==> config.mk <==
export PLATFORM = asap7
export DESIGN_NAME = multicycle_data_path
export DESIGN_NICKNAME = d
export VERILOG_FILES = /design/src/rtl/multicycle_data_path_pkg.sv /design/src/rtl/multicycle_data_path_fsm.sv /design/src/rtl/multicycle_data_path.sv
export SDC_FILE = /design/constraint.sdc
export NUM_CORES = 2
export LEC_CHECK = 0
export BUFFER_PORTS_ARGS = -buffer_cell BUFx4_ASAP7_75t_R
export CORE_MARGIN = 1
export CORE_UTILIZATION = 53
export CORNER = BC
export CTS_CLUSTER_SIZE = 40
export DETAILED_ROUTE_END_ITERATION = 10
export PLACE_DENSITY = 0.72
export SYNTH_ARGS = -nofsm -noshare
export SYNTH_HDL_FRONTEND = slang
export SYNTH_SLANG_ARGS = --single-unit
==> constraint.sdc <==
# times in ps, capacitances in fF
create_clock -name clk -period 380 [get_ports clk]
set_input_delay 76 -clock clk [delete_from_list [all_inputs] [get_ports clk]]
set_output_delay 76 -clock clk [all_outputs]
set_load 1 [all_outputs]
==> src/rtl/multicycle_data_path_pkg.sv <==
// Shared definitions for the multicycle MIPS-subset core: opcodes, functs,
// control state encoding and the select codes the control FSM drives into the datapath.
package multicycle_data_path_pkg;

  localparam logic [5:0] OP_RTYPE = 6'b000000;
  localparam logic [5:0] OP_J     = 6'b000010;
  localparam logic [5:0] OP_BEQ   = 6'b000100;
  localparam logic [5:0] OP_BNE   = 6'b000101;
  localparam logic [5:0] OP_ADDI  = 6'b001000;
  localparam logic [5:0] OP_LW    = 6'b100011;
  localparam logic [5:0] OP_SW    = 6'b101011;

  localparam logic [5:0] FN_ADD = 6'b100000;
  localparam logic [5:0] FN_SUB = 6'b100010;
  localparam logic [5:0] FN_AND = 6'b100100;
  localparam logic [5:0] FN_OR  = 6'b100101;
  localparam logic [5:0] FN_SLT = 6'b101010;

  typedef enum logic [3:0] {
    ST_IDLE   = 4'd0,  ST_FETCH  = 4'd1,  ST_DECODE = 4'd2,  ST_MEMADR = 4'd3,
    ST_MEMRD  = 4'd4,  ST_MEMWB  = 4'd5,  ST_MEMWR  = 4'd6,  ST_EXEC   = 4'd7,
    ST_ALUWB  = 4'd8,  ST_ADDIEX = 4'd9,  ST_ADDIWB = 4'd10, ST_BRANCH = 4'd11,
    ST_JUMP   = 4'd12, ST_TRAP   = 4'd13
  } state_e;

  typedef enum logic [2:0] {
    ALU_ADD = 3'd0, ALU_SUB = 3'd1, ALU_AND = 3'd2, ALU_OR = 3'd3, ALU_SLT = 3'd4
  } alu_op_e;

  typedef enum logic {ASEL_PC = 1'b0, ASEL_A = 1'b1} alu_a_sel_e;

  typedef enum logic [1:0] {
    BSEL_B = 2'd0, BSEL_FOUR = 2'd1, BSEL_IMM = 2'd2, BSEL_IMM_SH2 = 2'd3
  } alu_b_sel_e;

  typedef enum logic [1:0] {PCSRC_ALU = 2'd0, PCSRC_ALUOUT = 2'd1, PCSRC_JUMP = 2'd2} pc_src_e;

  typedef struct packed {
    logic       ir_we;
    logic       pc_we;
    pc_src_e    pc_src;
    logic       ab_we;
    logic       aluout_we;
    logic       mdr_we;
    logic       rf_we;
    logic       rf_dst_rd;
    logic       rf_src_mdr;
    logic       addr_from_aluout;
    alu_a_sel_e alu_a_sel;
    alu_b_sel_e alu_b_sel;
    alu_op_e    alu_op;
  } ctrl_t;

  function automatic logic funct_legal(input logic [5:0] funct);
    case (funct)
      FN_ADD, FN_SUB, FN_AND, FN_OR, FN_SLT: return 1'b1;
      default:                               return 1'b0;
    endcase
  endfunction

  function automatic alu_op_e funct_to_alu_op(input logic [5:0] funct);
    case (funct)
      FN_SUB:  return ALU_SUB;
      FN_AND:  return ALU_AND;
      FN_OR:   return ALU_OR;
      FN_SLT:  return ALU_SLT;
      default: return ALU_ADD;
    endcase
  endfunction

endpackage

==> src/rtl/multicycle_data_path_fsm.sv <==
// Control FSM of the multicycle core: state register, instruction decode and
// every mux select / register enable of the datapath.
module mc_control_fsm
  import multicycle_data_path_pkg::*;
#(
  parameter int EN_BNE = 1
) (
  input  logic       clk,
  input  logic       rst_n,
  input  logic [5:0] opcode_i,
  input  logic [5:0] funct_i,
  input  logic       a_eq_b_i,
  input  logic       mem_ready_i,
  output ctrl_t      ctrl_o,
  output logic       mem_req_o,
  output logic       mem_we_o,
  output logic       instr_done_o,
  output logic       illegal_o
);

  state_e state_q, state_d;

  // State register; async reset drops mem_req at once since it decodes from state.
  always_ff @(posedge clk or negedge rst_n) begin
    if (!rst_n) begin
      state_q <= ST_IDLE;
    end else begin
      state_q <= state_d;
    end
  end

  // Next state and datapath controls.
  always_comb begin
    state_d      = state_q;
    ctrl_o       = '0;
    mem_req_o    = 1'b0;
    mem_we_o     = 1'b0;
    instr_done_o = 1'b0;
    illegal_o    = 1'b0;
    case (state_q)
      ST_IDLE: state_d = ST_FETCH;
      ST_FETCH: begin
        mem_req_o        = 1'b1;
        ctrl_o.alu_b_sel = BSEL_FOUR;
        if (mem_ready_i) begin
          ctrl_o.ir_we = 1'b1;
          ctrl_o.pc_we = 1'b1;
          state_d      = ST_DECODE;
        end else begin
          state_d = ST_FETCH;
        end
      end
      ST_DECODE: begin
        ctrl_o.ab_we     = 1'b1;
        ctrl_o.aluout_we = 1'b1;
        ctrl_o.alu_b_sel = BSEL_IMM_SH2;
        case (opcode_i)
          OP_LW, OP_SW: state_d = ST_MEMADR;
          OP_RTYPE:     state_d = funct_legal(funct_i) ? ST_EXEC : ST_TRAP;
          OP_ADDI:      state_d = ST_ADDIEX;
          OP_BEQ:       state_d = ST_BRANCH;
          OP_BNE:       state_d = (EN_BNE != 0) ? ST_BRANCH : ST_TRAP;
          OP_J:         state_d = ST_JUMP;
          default:      state_d = ST_TRAP;
        endcase
      end
      ST_MEMADR, ST_ADDIEX: begin
        ctrl_o.aluout_we = 1'b1;
        ctrl_o.alu_a_sel = ASEL_A;
        ctrl_o.alu_b_sel = BSEL_IMM;
        if (state_q == ST_ADDIEX) begin
          state_d = ST_ADDIWB;
        end else begin
          state_d = (opcode_i == OP_LW) ? ST_MEMRD : ST_MEMWR;
        end
      end
      ST_MEMRD: begin
        mem_req_o               = 1'b1;
        ctrl_o.addr_from_aluout = 1'b1;
        if (mem_ready_i) begin
          ctrl_o.mdr_we = 1'b1;
          state_d       = ST_MEMWB;
        end else begin
          state_d = ST_MEMRD;
        end
      end
      ST_MEMWB: begin
        ctrl_o.rf_we      = 1'b1;
        ctrl_o.rf_src_mdr = 1'b1;
        instr_done_o      = 1'b1;
        state_d           = ST_FETCH;
      end
      ST_MEMWR: begin
        mem_req_o               = 1'b1;
        mem_we_o                = 1'b1;
        ctrl_o.addr_from_aluout = 1'b1;
        if (mem_ready_i) begin
          instr_done_o = 1'b1;
          state_d      = ST_FETCH;
        end else begin
          state_d = ST_MEMWR;
        end
      end
      ST_EXEC: begin
        ctrl_o.aluout_we = 1'b1;
        ctrl_o.alu_a_sel = ASEL_A;
        ctrl_o.alu_b_sel = BSEL_B;
        ctrl_o.alu_op    = funct_to_alu_op(funct_i);
        state_d          = ST_ALUWB;
      end
      ST_ALUWB, ST_ADDIWB: begin
        ctrl_o.rf_we     = 1'b1;
        ctrl_o.rf_dst_rd = (state_q == ST_ALUWB);
        instr_done_o     = 1'b1;
        state_d          = ST_FETCH;
      end
      ST_BRANCH: begin
        instr_done_o  = 1'b1;
        ctrl_o.pc_src = PCSRC_ALUOUT;
        ctrl_o.pc_we  = a_eq_b_i ^ (opcode_i == OP_BNE);
        state_d       = ST_FETCH;
      end
      ST_JUMP: begin
        instr_done_o  = 1'b1;
        ctrl_o.pc_src = PCSRC_JUMP;
        ctrl_o.pc_we  = 1'b1;
        state_d       = ST_FETCH;
      end
      ST_TRAP: begin
        illegal_o = 1'b1;
        state_d   = ST_TRAP;
      end
      default: state_d = ST_IDLE;
    endcase
  end

endmodule

==> src/rtl/multicycle_data_path.sv <==
// Multicycle MIPS-subset core: registers, GPR file and the single shared ALU;
// all sequencing comes from mc_control_fsm.
module multicycle_data_path
  import multicycle_data_path_pkg::*;
#(
  parameter int              XLEN     = 32,
  parameter logic [XLEN-1:0] RESET_PC = '0,
  parameter int              EN_BNE   = 1
) (
  input  logic            clk,
  input  logic            reset,
  output logic            mem_req,
  output logic            mem_we,
  output logic [XLEN-1:0] mem_addr,
  output logic [XLEN-1:0] mem_wdata,
  input  logic [XLEN-1:0] mem_rdata,
  input  logic            mem_ready,
  output logic [XLEN-1:0] pc,
  output logic            instr_done,
  output logic            illegal
);

  ctrl_t           ctrl;
  logic [31:0]     ir_q;
  logic [XLEN-1:0] pc_q, pc_d, a_q, b_q, aluout_q, mdr_q;
  logic [XLEN-1:0] gpr_q [32];
  logic [XLEN-1:0] imm_ext, imm_sh2, alu_a, alu_b, alu_y, wb_data;
  logic [4:0]      wb_addr;

  mc_control_fsm #(.EN_BNE(EN_BNE)) u_fsm (
    .clk          (clk),
    .rst_n        (reset),
    .opcode_i     (ir_q[31:26]),
    .funct_i      (ir_q[5:0]),
    .a_eq_b_i     (a_q == b_q),
    .mem_ready_i  (mem_ready),
    .ctrl_o       (ctrl),
    .mem_req_o    (mem_req),
    .mem_we_o     (mem_we),
    .instr_done_o (instr_done),
    .illegal_o    (illegal)
  );

  assign imm_ext   = {{(XLEN-16){ir_q[15]}}, ir_q[15:0]};
  assign imm_sh2   = {imm_ext[XLEN-3:0], 2'b00};
  assign mem_addr  = ctrl.addr_from_aluout ? aluout_q : pc_q;
  assign mem_wdata = b_q;
  assign pc        = pc_q;
  assign wb_addr   = ctrl.rf_dst_rd ? ir_q[15:11] : ir_q[20:16];
  assign wb_data   = ctrl.rf_src_mdr ? mdr_q : aluout_q;

  // Shared ALU: PC increment, branch target, address/immediate add and R-type ops.
  always_comb begin
    alu_a = (ctrl.alu_a_sel == ASEL_A) ? a_q : pc_q;
    case (ctrl.alu_b_sel)
      BSEL_FOUR:    alu_b = {{(XLEN-3){1'b0}}, 3'b100};
      BSEL_IMM:     alu_b = imm_ext;
      BSEL_IMM_SH2: alu_b = imm_sh2;
      default:      alu_b = b_q;
    endcase
    case (ctrl.alu_op)
      ALU_SUB: alu_y = alu_a - alu_b;
      ALU_AND: alu_y = alu_a & alu_b;
      ALU_OR:  alu_y = alu_a | alu_b;
      ALU_SLT: alu_y = {{(XLEN-1){1'b0}}, ($signed(alu_a) < $signed(alu_b))};
      default: alu_y = alu_a + alu_b;
    endcase
  end

  // PC source; the jump keeps the upper nibble of the already-incremented PC.
  always_comb begin
    case (ctrl.pc_src)
      PCSRC_ALUOUT: pc_d = aluout_q;
      PCSRC_JUMP:   pc_d = {pc_q[XLEN-1:28], ir_q[25:0], 2'b00};
      default:      pc_d = alu_y;
    endcase
  end

  // Architectural and intermediate registers.
  always_ff @(posedge clk or negedge reset) begin
    if (!reset) begin
      pc_q     <= RESET_PC;
      ir_q     <= 32'h0;
      a_q      <= '0;
      b_q      <= '0;
      aluout_q <= '0;
      mdr_q    <= '0;
    end else begin
      if (ctrl.ir_we)     ir_q     <= mem_rdata[31:0];
      if (ctrl.pc_we)     pc_q     <= pc_d;
      if (ctrl.aluout_we) aluout_q <= alu_y;
      if (ctrl.mdr_we)    mdr_q    <= mem_rdata;
      if (ctrl.ab_we) begin
        a_q <= gpr_q[ir_q[25:21]];
        b_q <= gpr_q[ir_q[20:16]];
      end
    end
  end

  // GPR file; r0 is never written so it always reads zero.
  always_ff @(posedge clk or negedge reset) begin
    if (!reset) begin
      for (int i = 0; i < 32; i++) gpr_q[i] <= '0;
    end else if (ctrl.rf_we && (wb_addr != 5'd0)) begin
      gpr_q[wb_addr] <= wb_data;
    end
  end

endmodule
==> asap7_excerpts/config.mk <==
# Some lines of asap7/config.mk
# A value set with ?= is a default, which the design's own settings replace.
export DONT_USE_CELLS          = *x1p*_ASAP7* *xp*_ASAP7*
export DONT_USE_CELLS          += SDF* ICG*
export IO_PLACER_H             ?= M4
export IO_PLACER_V             ?= M5
export MIN_ROUTING_LAYER       ?= M2
export MIN_CLK_ROUTING_LAYER   ?= M4
export MAX_ROUTING_LAYER       ?= M7
==> asap7_excerpts/tech.lef <==
# Some lines of asap7/lef/asap7_tech_1x_201209.lef
LAYER M2
  TYPE ROUTING ;
  DIRECTION HORIZONTAL ;
  WIDTH 0.018 ;
  PITCH 0.045 0.036 ;
END M2
LAYER M3
  TYPE ROUTING ;
  DIRECTION VERTICAL ;
  PITCH 0.036 ;
  WIDTH 0.018 ;
END M3
LAYER M4
  TYPE ROUTING ;
  DIRECTION HORIZONTAL ;
  PITCH 0.048 ;
  WIDTH 0.024 ;
END M4
LAYER M5
  TYPE ROUTING ;
  DIRECTION VERTICAL ;
  PITCH 0.048 ;
  WIDTH 0.024 ;
END M5
LAYER M6
  TYPE ROUTING ;
  DIRECTION HORIZONTAL ;
  PITCH 0.064 ;
  WIDTH 0.032 ;
END M6
LAYER M7
  TYPE ROUTING ;
  DIRECTION VERTICAL ;
  PITCH 0.064 ;
  WIDTH 0.032 ;
  TYPE ROUTING ;
  DIRECTION VERTICAL ;
END M7
# Some lines of asap7/lef/asap7sc7p5t_28_R_1x_220121a.lef
SITE asap7sc7p5t
  CLASS CORE ;
  SIZE 0.054 BY 0.270 ;
END asap7sc7p5t
==> asap7_excerpts/setRC.tcl <==
# Some lines of asap7/setRC.tcl
# Resistance in kohm and capacitance in fF, per um of wire. Final timing uses extracted values instead.
set_layer_rc -layer M2 -resistance 4.62311E-02 -capacitance 1.84542E-01
set_layer_rc -layer M3 -resistance 3.63251E-02 -capacitance 1.53955E-01
set_layer_rc -layer M4 -resistance 2.03083E-02 -capacitance 1.89434E-01
set_layer_rc -layer M5 -resistance 1.93005E-02 -capacitance 1.71593E-01
set_layer_rc -layer M6 -resistance 1.18619E-02 -capacitance 1.76146E-01
set_layer_rc -layer M7 -resistance 1.25311E-02 -capacitance 1.47030E-01
set_wire_rc -signal -resistance 3.23151E-02 -capacitance 1.73323E-01
set_wire_rc -clock -resistance 5.13971E-02 -capacitance 1.44549E-01
==> asap7_excerpts/cells.lib <==
/* Excerpt of the cell library that the flow read, with its values unchanged. It holds, for a
   selection of cell families, the type with the most total area after synthesis. It also covers
   part of the worst setup path after layout. Delay tables are given for some arcs of that path, cut
   to the rows and columns near its slews and loads. Of an arc's conditions, only those that set its
   delay on the path are kept. Further tables are examples, with their first few index points only.
   All files have the units and conditions of the first. Everything else is left out. */
/* asap7/lib/NLDM/asap7sc7p5t_AO_RVT_FF_nldm_211120.lib.gz */
library (asap7sc7p5t_AO_RVT_FF_nldm_211120) {
  delay_model : table_lookup;
  capacitive_load_unit (1,ff);
  leakage_power_unit : "1pW";
  time_unit : "1ps";
  voltage_unit : "1V";
  nom_temperature : 0;
  nom_voltage : 0.77;
  operating_conditions (PVT_0P77V_0C) {
    process : 1;
    temperature : 0;
    voltage : 0.77;
  }
  lu_table_template (delay_template_7x7_x1) {
    variable_1 : input_net_transition;
    variable_2 : total_output_net_capacitance;
  }
  power_lut_template (power_template_7x7_x1) {
    variable_1 : input_transition_time;
    variable_2 : total_output_net_capacitance;
  }
  cell (AO21x1_ASAP7_75t_R) {
    area : 0.08748;
    leakage_power () {
      value : 82.0151;
    }
    pin (Y) {
      direction : output;
      function : "(A1 * A2) + (B)";
      internal_power () {
        related_pin : "B";
        when : "(!A1 * !A2)";
        rise_power (power_template_7x7_x1) {
          index_1 ("5, 10");
          index_2 ("0.72, 1.44");
          values ( \
            "0.124563, 0.130423", \
            "0.118582, 0.123404" \
          );
        }
      }
    }
    pin (A1) {
      direction : input;
      capacitance : 0.620008;
    }
    pin (A2) {
      direction : input;
      capacitance : 0.634173;
    }
    pin (B) {
      direction : input;
      capacitance : 0.634463;
    }
  }
  cell (AO22x1_ASAP7_75t_R) {
    area : 0.13122;
    pin (Y) {
      direction : output;
      function : "(A1 * A2) + (B1 * B2)";
      timing () {
        related_pin : "B1";
        timing_sense : positive_unate;
        timing_type : combinational;
        when : "(!A1 * A2 * B2)";
        cell_fall (delay_template_7x7_x1) {
          index_1 ("10, 20");
          index_2 ("5.76, 11.52");
          values ( \
            "32.7941, 46.324", \
            "35.8788, 49.4147" \
          );
        }
      }
    }
    pin (A1) {
      direction : input;
      capacitance : 0.415121;
    }
    pin (A2) {
      direction : input;
      capacitance : 0.451093;
    }
    pin (B1) {
      direction : input;
      capacitance : 0.439486;
    }
    pin (B2) {
      direction : input;
      capacitance : 0.466129;
    }
  }
}
/* asap7/lib/NLDM/asap7sc7p5t_INVBUF_RVT_FF_nldm_220122.lib.gz */
library (asap7sc7p5t_INVBUF_RVT_FF_nldm_211120) {
  lu_table_template (delay_template_7x7_x1) {
    variable_1 : input_net_transition;
    variable_2 : total_output_net_capacitance;
  }
  cell (INVx1_ASAP7_75t_R) {
    area : 0.04374;
    pin (Y) {
      direction : output;
      function : "!A";
      timing () {
        related_pin : "A";
        timing_sense : negative_unate;
        timing_type : combinational;
        cell_fall (delay_template_7x7_x1) {
          index_1 ("10, 20");
          index_2 ("0.72, 1.44");
          values ( \
            "5.91043, 7.93671", \
            "7.4414, 10.1602" \
          );
        }
      }
    }
    pin (A) {
      direction : input;
      capacitance : 0.683716;
    }
  }
}
/* asap7/lib/NLDM/asap7sc7p5t_OA_RVT_FF_nldm_211120.lib.gz */
library (asap7sc7p5t_OA_RVT_FF_nldm_211120) {
  lu_table_template (delay_template_7x7_x1) {
    variable_1 : input_net_transition;
    variable_2 : total_output_net_capacitance;
  }
  cell (OA211x2_ASAP7_75t_R) {
    area : 0.11664;
    leakage_power () {
      value : 109.87;
    }
    pin (Y) {
      direction : output;
      function : "(A1 * B * C) + (A2 * B * C)";
    }
    pin (A1) {
      direction : input;
      capacitance : 0.541166;
    }
    pin (A2) {
      direction : input;
      capacitance : 0.570419;
    }
    pin (B) {
      direction : input;
      capacitance : 0.437017;
    }
    pin (C) {
      direction : input;
      capacitance : 0.447261;
    }
  }
  cell (OAI22x1_ASAP7_75t_R) {
    area : 0.1458;
    pin (Y) {
      direction : output;
      function : "(!A1 * !A2) + (!B1 * !B2)";
      timing () {
        related_pin : "B2";
        timing_sense : negative_unate;
        timing_type : combinational;
        when : "(A1 * A2 * !B1)";
        cell_rise (delay_template_7x7_x1) {
          index_1 ("5, 10");
          index_2 ("0.72, 1.44");
          values ( \
            "9.09198, 10.9648", \
            "10.5679, 12.4544" \
          );
        }
      }
    }
    pin (A1) {
      direction : input;
      capacitance : 1.19764;
    }
    pin (A2) {
      direction : input;
      capacitance : 1.33519;
    }
    pin (B1) {
      direction : input;
      capacitance : 1.10439;
    }
    pin (B2) {
      direction : input;
      capacitance : 1.24926;
    }
  }
}
/* asap7/lib/NLDM/asap7sc7p5t_SIMPLE_RVT_FF_nldm_211120.lib.gz */
library (asap7sc7p5t_SIMPLE_RVT_FF_nldm_250407) {
  lu_table_template (delay_template_7x7) {
    variable_1 : input_net_transition;
    variable_2 : total_output_net_capacitance;
  }
  cell (FAx1_ASAP7_75t_R) {
    area : 0.20412;
    pin (CON) {
      direction : output;
      function : "(!A * !B) + (!A * !CI) + (!B * !CI)";
      timing () {
        related_pin : "CI";
        timing_sense : negative_unate;
        timing_type : combinational;
        when : "(!A * B)";
        cell_rise (delay_template_7x7) {
          index_1 ("10, 20");
          index_2 ("1.44, 2.88, 5.76");
          values ( \
            "18.8075, 26.4331, 41.4159", \
            "21.8717, 29.5052, 44.5427" \
          );
        }
      }
    }
    pin (SN) {
      direction : output;
      function : "(A * B * !CI) + (A * !B * CI) + (!A * B * CI) + (!A * !B * !CI)";
    }
    pin (A) {
      direction : input;
      capacitance : 2.04328;
    }
    pin (B) {
      direction : input;
      capacitance : 2.24198;
    }
    pin (CI) {
      direction : input;
      capacitance : 1.65129;
    }
  }
  cell (NAND2x1_ASAP7_75t_R) {
    area : 0.08748;
    cell_leakage_power : 73.0228;
    leakage_power () {
      value : 73.0228;
    }
    pin (Y) {
      direction : output;
      function : "(!A) + (!B)";
      timing () {
        related_pin : "B";
        timing_sense : negative_unate;
        timing_type : combinational;
        cell_fall (delay_template_7x7) {
          index_1 ("10, 20");
          index_2 ("2.88, 5.76, 11.52");
          values ( \
            "11.0664, 16.9149, 28.5445", \
            "13.8238, 19.9753, 31.6101" \
          );
        }
      }
    }
    pin (A) {
      direction : input;
      capacitance : 1.07898;
    }
    pin (B) {
      direction : input;
      capacitance : 1.08055;
    }
  }
  cell (NOR2x1_ASAP7_75t_R) {
    area : 0.08748;
    cell_leakage_power : 45.8729;
    leakage_power () {
      value : 45.8729;
    }
    pin (Y) {
      direction : output;
      function : "(!A * !B)";
    }
    pin (A) {
      direction : input;
      capacitance : 1.08944;
    }
    pin (B) {
      direction : input;
      capacitance : 1.10419;
    }
  }
}
/* asap7/lib/NLDM/asap7sc7p5t_SEQ_RVT_FF_nldm_220123.lib */
library (asap7sc7p5t_SEQ_RVT_FF_nldm_220123) {
  lu_table_template (delay_template_7x7) {
    variable_1 : input_net_transition;
    variable_2 : total_output_net_capacitance;
  }
  power_lut_template (passive_power_template_7x1) {
    variable_1 : input_transition_time;
  }
  cell (DFFASRHQNx1_ASAP7_75t_R) {
    area : 0.37908;
    leakage_power () {
      value : 190.671;
    }
    pin (QN) {
      direction : output;
      function : "IQN";
      timing () {
        related_pin : "CLK";
        timing_sense : non_unate;
        timing_type : rising_edge;
        cell_fall (delay_template_7x7) {
          index_1 ("10, 20");
          index_2 ("2.88, 5.76, 11.52");
          values ( \
            "48.2945, 57.9249, 73.4601", \
            "51.0991, 60.73, 76.2625" \
          );
        }
      }
    }
    pin (CLK) {
      direction : input;
      capacitance : 0.503152;
      internal_power () {
        when : "(!D * !RESETN * !SETN * !QN)";
        rise_power (passive_power_template_7x1) {
          index_1 ("5, 10");
          values ( \
            "0.3345, 0.32966" \
          );
        }
      }
    }
    pin (D) {
      direction : input;
      capacitance : 0.623429;
    }
    pin (RESETN) {
      direction : input;
      capacitance : 0.802909;
    }
    pin (SETN) {
      direction : input;
      capacitance : 1.16446;
    }
    ff (IQN,IQNN) {
      clear : "!SETN";
      clocked_on : "CLK";
      next_state : "!D";
      preset : "!RESETN";
    }
  }
}
Cells and area after synthesis, for the excerpt's cell types.
Instances and area: DFFASRHQNx1 (number 1188, total area 450.347 µm²); AO21x1 (number 1606, total area 140.493 µm²); OA211x2 (number 994, total area 115.940 µm²); NOR2x1 (number 1144, total area 100.077 µm²); NAND2x1 (number 904, total area 79.082 µm²); INVx1 (number 607, total area 26.550 µm²); OAI22x1 (number 84, total area 12.247 µm²); AO22x1 (number 5, total area 0.656 µm²); FAx1 (number 3, total area 0.612 µm²); other types (39) (number 2578, total area 242.320 µm²); total (number 9113, total area 1168.325 µm²).

Cell delays on the worst setup path of the routed design. With extracted wires. A load is pins plus wire; the timer also models wire resistance, so a delay can differ from the table's value at that load.

Path kind: register to register. Clock arrival at the launching flip-flop: 78.5 ps.

Arc by arc: DFFASRHQNx1 (timing arc CLK to QN, transitions rise to fall, wire delay to the input 0.0 ps, input transition 13.1 ps, output load 3.21 fF, arc delay 50.2 ps); BUFx3 (timing arc A to Y, transitions fall to fall, wire delay to the input 0.3 ps, input transition 29.0 ps, output load 11.00 fF, arc delay 26.4 ps); MAJx2 (timing arc C to Y, transitions fall to fall, wire delay to the input 3.0 ps, input transition 25.3 ps, output load 0.78 fF, arc delay 23.1 ps); AO32x1 (timing arc B1 to Y, transitions fall to fall, wire delay to the input 0.1 ps, input transition 7.0 ps, output load 0.98 fF, arc delay 21.8 ps); AO22x1 (timing arc B1 to Y, transitions fall to fall, wire delay to the input 0.1 ps, input transition 10.1 ps, output load 6.55 fF, arc delay 33.2 ps); NAND2x1 (timing arc A to Y, transitions fall to rise, wire delay to the input 2.7 ps, input transition 39.7 ps, output load 1.94 fF, arc delay 21.3 ps); NAND2x1 (timing arc A to Y, transitions rise to fall, wire delay to the input 0.1 ps, input transition 23.6 ps, output load 2.24 fF, arc delay 11.7 ps); AO32x1 (timing arc A3 to Y, transitions fall to fall, wire delay to the input 0.3 ps, input transition 15.1 ps, output load 1.80 fF, arc delay 27.7 ps); AO211x2 (timing arc C to Y, transitions fall to fall, wire delay to the input 0.2 ps, input transition 14.1 ps, output load 3.21 fF, arc delay 21.2 ps); AOI21x1 (timing arc A1 to Y, transitions fall to rise, wire delay to the input 0.9 ps, input transition 13.2 ps, output load 2.32 fF, arc delay 12.9 ps); NAND2x1 (timing arc B to Y, transitions rise to fall, wire delay to the input 0.4 ps, input transition 19.1 ps, output load 2.92 fF, arc delay 13.5 ps); AO21x1 (timing arc A1 to Y, transitions fall to fall, wire delay to the input 0.5 ps, input transition 18.6 ps, output load 0.73 fF, arc delay 18.2 ps); AO21x1 (timing arc A2 to Y, transitions fall to fall, wire delay to the input 0.1 ps, input transition 7.4 ps, output load 2.25 fF, arc delay 18.3 ps); FAx1 (timing arc CI to CON, transitions fall to rise, wire delay to the input 0.2 ps, input transition 14.9 ps, output load 2.85 fF, arc delay 27.6 ps); AO32x1 (timing arc A1 to Y, transitions rise to rise, wire delay to the input 0.7 ps, input transition 48.9 ps, output load 1.15 fF, arc delay 26.9 ps); INVx1 (timing arc A to Y, transitions rise to fall, wire delay to the input 0.2 ps, input transition 12.4 ps, output load 1.37 fF, arc delay 8.2 ps); AND2x2 (timing arc B to Y, transitions fall to fall, wire delay to the input 0.1 ps, input transition 10.0 ps, output load 1.44 fF, arc delay 15.5 ps); OAI22x1 (timing arc B2 to Y, transitions fall to rise, wire delay to the input 0.2 ps, input transition 7.4 ps, output load 0.74 fF, arc delay 9.8 ps); AO21x1 (timing arc A2 to Y, transitions rise to rise, wire delay to the input 0.1 ps, input transition 29.8 ps, output load 0.67 fF, arc delay 17.1 ps).

Arrival: 493.2 ps. Data required time: 444.2 ps. Path slack: -49.0 ps.

==> key figures <==
Run status
  – Outcome: finished, violations left
  – Failing checks: negative setup slack

Floorplan
  – Die width: 48.95 um
  – # IOs: 135
  – Core area: 0.002189 sq mm
  – Total die area: 0.002396 sq mm
  – Die Ht: a little under 50 um
  – Standard-cell rows: 173
  – Starting Density: 0.5336

Routing
  – Pre-antenna DRT Iters: 7
  – Vias: 97416
  – DRC viols: 0
  – Routed length per instance: 3.328 um
  – DR vias/cell: 8.869
  – Final WL: ~37000 um
  – DRT antenna net count: 0
  – Initial DRC Count: ~3000

Clock tree
  – Total clock sinks: 1188
  – Worst-Skew Late Latency: 84 ps
  – H-tree levels: 3
  – Max clock buf depth: 3
  – CTS tree: done
  – Clk slew on worst S/H paths: 19 ps
  – Num CTS Buffers: between 60 and 70
  – Root Driver: BUFx16f

Final layout
  – Layout Nets: 10537
  – Layout area overhead: 12.03%
  – Antenna Cells: 0
  – Fraction of layout instances using a drive strength above 1: 0.2727

Power
  – Pwr Density: slightly below 30000 mW/mm^2
  – Lkg Pwr: 750.7 nW
  – Maximum VDD drop: approximately 0.015 V
  – Final Power: 38.02 mW

STA
  – Fmax: 2331 MHz
  – Hold WS: 13.77 ps
  – Period utilization: 1.129
  – Final Hold Fails: 0
  – Slew Viols, Final: 0
  – Final setup fails: 46
  – Worst Clk Skew: 12.02 ps
  – Final Critical Period: 429.0 ps
  – Slew @ Worst Pin: 251.8 ps
  – Post-route worst setup slack: -48.98 ps
  – RSZ-0062 raised after global routing: true
  – Worst slew margin: 0.2132

GRT
  – Pin count of the biggest net entering global routing: 80
  – Vias in the first global route: roughly 83000
  – Grt ovf: 0
  – Global-route wire length before repair: 51980 um
  – Gr usage total: 0.1766

Critical path
  – Crit Path Max Fanout: 13
  – CP Data Arrival Time: 493 ps
  – Worst Path Required: roughly 440 ps
  – Setup Crit Path Kind: reg2reg
  – Critical Path Sink Type: flip-flop
  – Worst Setup Start Kind: flip-flop

Yosys
  – Mapped Area: roughly 0.0012 sq mm
  – Main synth FF type: DFFASRHQNx1
  – Yosys warns: 1
  – Share of flip-flops with an asynchronous set or reset: 1.000
  – Netlist cell types: 48
  – Yosys reg bits: 1188
  – Syn avg cell area: 0.1282 sq um
  – Mapped Cells: 9113
  – Sequential area share after synthesis: 0.3855

Placement
  – RD Place Congestion: between 0.6 and 0.7
  – Input/output buffers: 134
  – Final HPWL DP: 24820 um

Min path
  – Hold Crit Class: in2reg

Job
  – Number of max-cap violations: 0
==> critical path, stage by stage, from the launching register on <==
cell and delay [ps]:
DFFASRHQNx1 50, BUFx3 26, MAJx2 23, AO32x1 22
AO22x1 33, NAND2x1 21, NAND2x1 12, AO32x1 28
AO211x2 21, AOI21x1 13, NAND2x1 13, AO21x1 18
AO21x1 18, FAx1 28, AO32x1 27, INVx1 8
AND2x2 16, OAI22x1 10, AO21x1 17
==> cells in the mapped netlist (all sizes together) (4+ instances only) <==
cell type	count	share of area
AND2	221	0.017
AND3	227	0.017
AND4	49	0.0043
AND5	7	0.00070
AO21	1607	0.12
AO22	6	0.00069
AO221	37	0.0046
AO31	9	0.0018
AO32	11	0.0011
AOI21	128	0.013
AOI211	6	0.00090
AOI22	9	0.0011
AOI221	9	0.0016
BUF	871	0.055
DFFASRHQN	1188	0.39
INV	610	0.023
MAJ	60	0.0067
NAND2	904	0.068
NAND3	8	0.0012
NOR2	1144	0.086
NOR3	9	0.0012
OA21	239	0.021
OA211	994	0.099
OA22	31	0.0039
OA222	4	0.00060
OA31	4	0.00075
OAI21	57	0.0057
OAI22	84	0.010
OR2	44	0.0033
OR3	429	0.032
OR4	12	0.0010
OR5	16	0.0016
XNOR2	62	0.0085
XOR2	6	0.00082
==> path summary, 6_finish.rpt <==
path,start,endpoint,slack (ps),cells past startpoint
setup reg to reg,u_fsm.state_q[1]$_DFF_PN0_,pc[0]$_DFFE_PN0P_,-49,18
hold / removal,mem_rdata[15],mdr_q[15]$_DFFE_PN0P_,14,2
setup / recovery,u_fsm.state_q[1]$_DFF_PN0_,pc[0]$_DFFE_PN0P_,-49,18
min in group asynchronous,reset,gpr_q[831]$_DFFE_PN0P_,25,3
max in group asynchronous,reset,gpr_q[39]$_DFFE_PN0P_,202,4
hold reg to reg,aluout_q[30]$_DFFE_PN0P_,aluout_q[30]$_DFFE_PN0P_,50,1
==> flip-flops by register name (all words and copies together), names as in the netlist <==
register / flops
a_q: 32
aluout_q: 32
gpr_q: 992
ir_q: 32
mdr_q: 32
mem_wdata: 32
pc: 32
u_fsm.state_q: 4
==> report_power, final <==
group | switching, mW | leakage, nW | internal (mW)
sequential | 2.02 | 125 | 6.39
combinational | 12.5 | 589 | 12.6
clock | 1.82 | 36.5 | 2.70
total | 16.3 | 751 | 21.7
==> per-stage QoR <==
step                worst slack (ps)  instances  utilization  setup TNS (ps)  area, sq um
floorplan                     -35.89      10300            -          -466.1         1221
global placement              -49.59      10810       0.5780           -1200         1266
CTS                           -44.89      10976       0.5973           -1153         1308
finish                        -48.98      10984       0.5978           -1435         1309
global route                  -58.39      10984       0.5978           -1752         1309
detailed placement            -47.87      10810       0.5780           -1315         1266
==> final cells by class <==
cell class                      count  area, sq um
Fill cell                       11298        880.6
Clock buffer                       99        34.03
Multi-Input combinational cell   6444        628.6
Inverter                          610        26.93
Tap cell                          433        12.63
Tie cell                         1188        51.96
Sequential cell                  1188        450.3
Timing Repair Buffer             1000        101.3
Clock inverter                     22        3.106
==> timing repair <==
| action | 4_1_cts | 5_1_grt |
|---|---|---|
| setup endpoints to repair | 80 | 64 |
| endpoints found under the hold margin | 32 | 0 |
| cloned | 2 | 0 |
| hold buffers | 23 | 0 |
| pin swaps | 22 | 10 |
| setup buffers | 20 | 8 |
| resized for setup | 39 | 12 |
==> placed cells by master (no fill, tap or decap), types with 62 or more instances in the layout <==
cell,synthesis,final
AO21x1,1606,1592
DFFASRHQNx1,1188,1188
TIEHIx1,1,1188
NOR2x1,1144,1142
OA211x2,994,995
NAND2x1,904,899
BUFx3,11,651
INVx1,607,598
OR3x1,429,424
OA21x2,239,239
AND2x2,221,216
AND3x1,227,205
BUFx6f,6,184
BUFx4,5,133
AOI21x1,128,128
OAI22x1,84,84
BUFx24,0,64
XNOR2x2,62,62
==> routing by layer <==
layer / wire length (um) / global-route usage
M2: 10730 / 0.4066
M3: 17480 / 0.3556
M4: 7039 / 0.06980
M5: 1267 / 0.03689
M6: 21 / 0
M7: 16 / 0.0006921
==> cells by family after synthesis <==
| kind of cell | count (synthesis) | share of synthesized area |
|---|---|---|
| buffers and inverters | 1481 | 0.07793 |
| adders and majority gates | 63 | 0.007263 |
| DFF | 1188 | 0.3855 |
| and+or+nand+nor | 3070 | 0.2324 |
| xor gates and xnor gates | 68 | 0.009335 |
| AOI/OAI and AO/OA | 3242 | 0.2876 |
| other | 1 | 0.00003744 |
(Power assumes the default switching activity.)
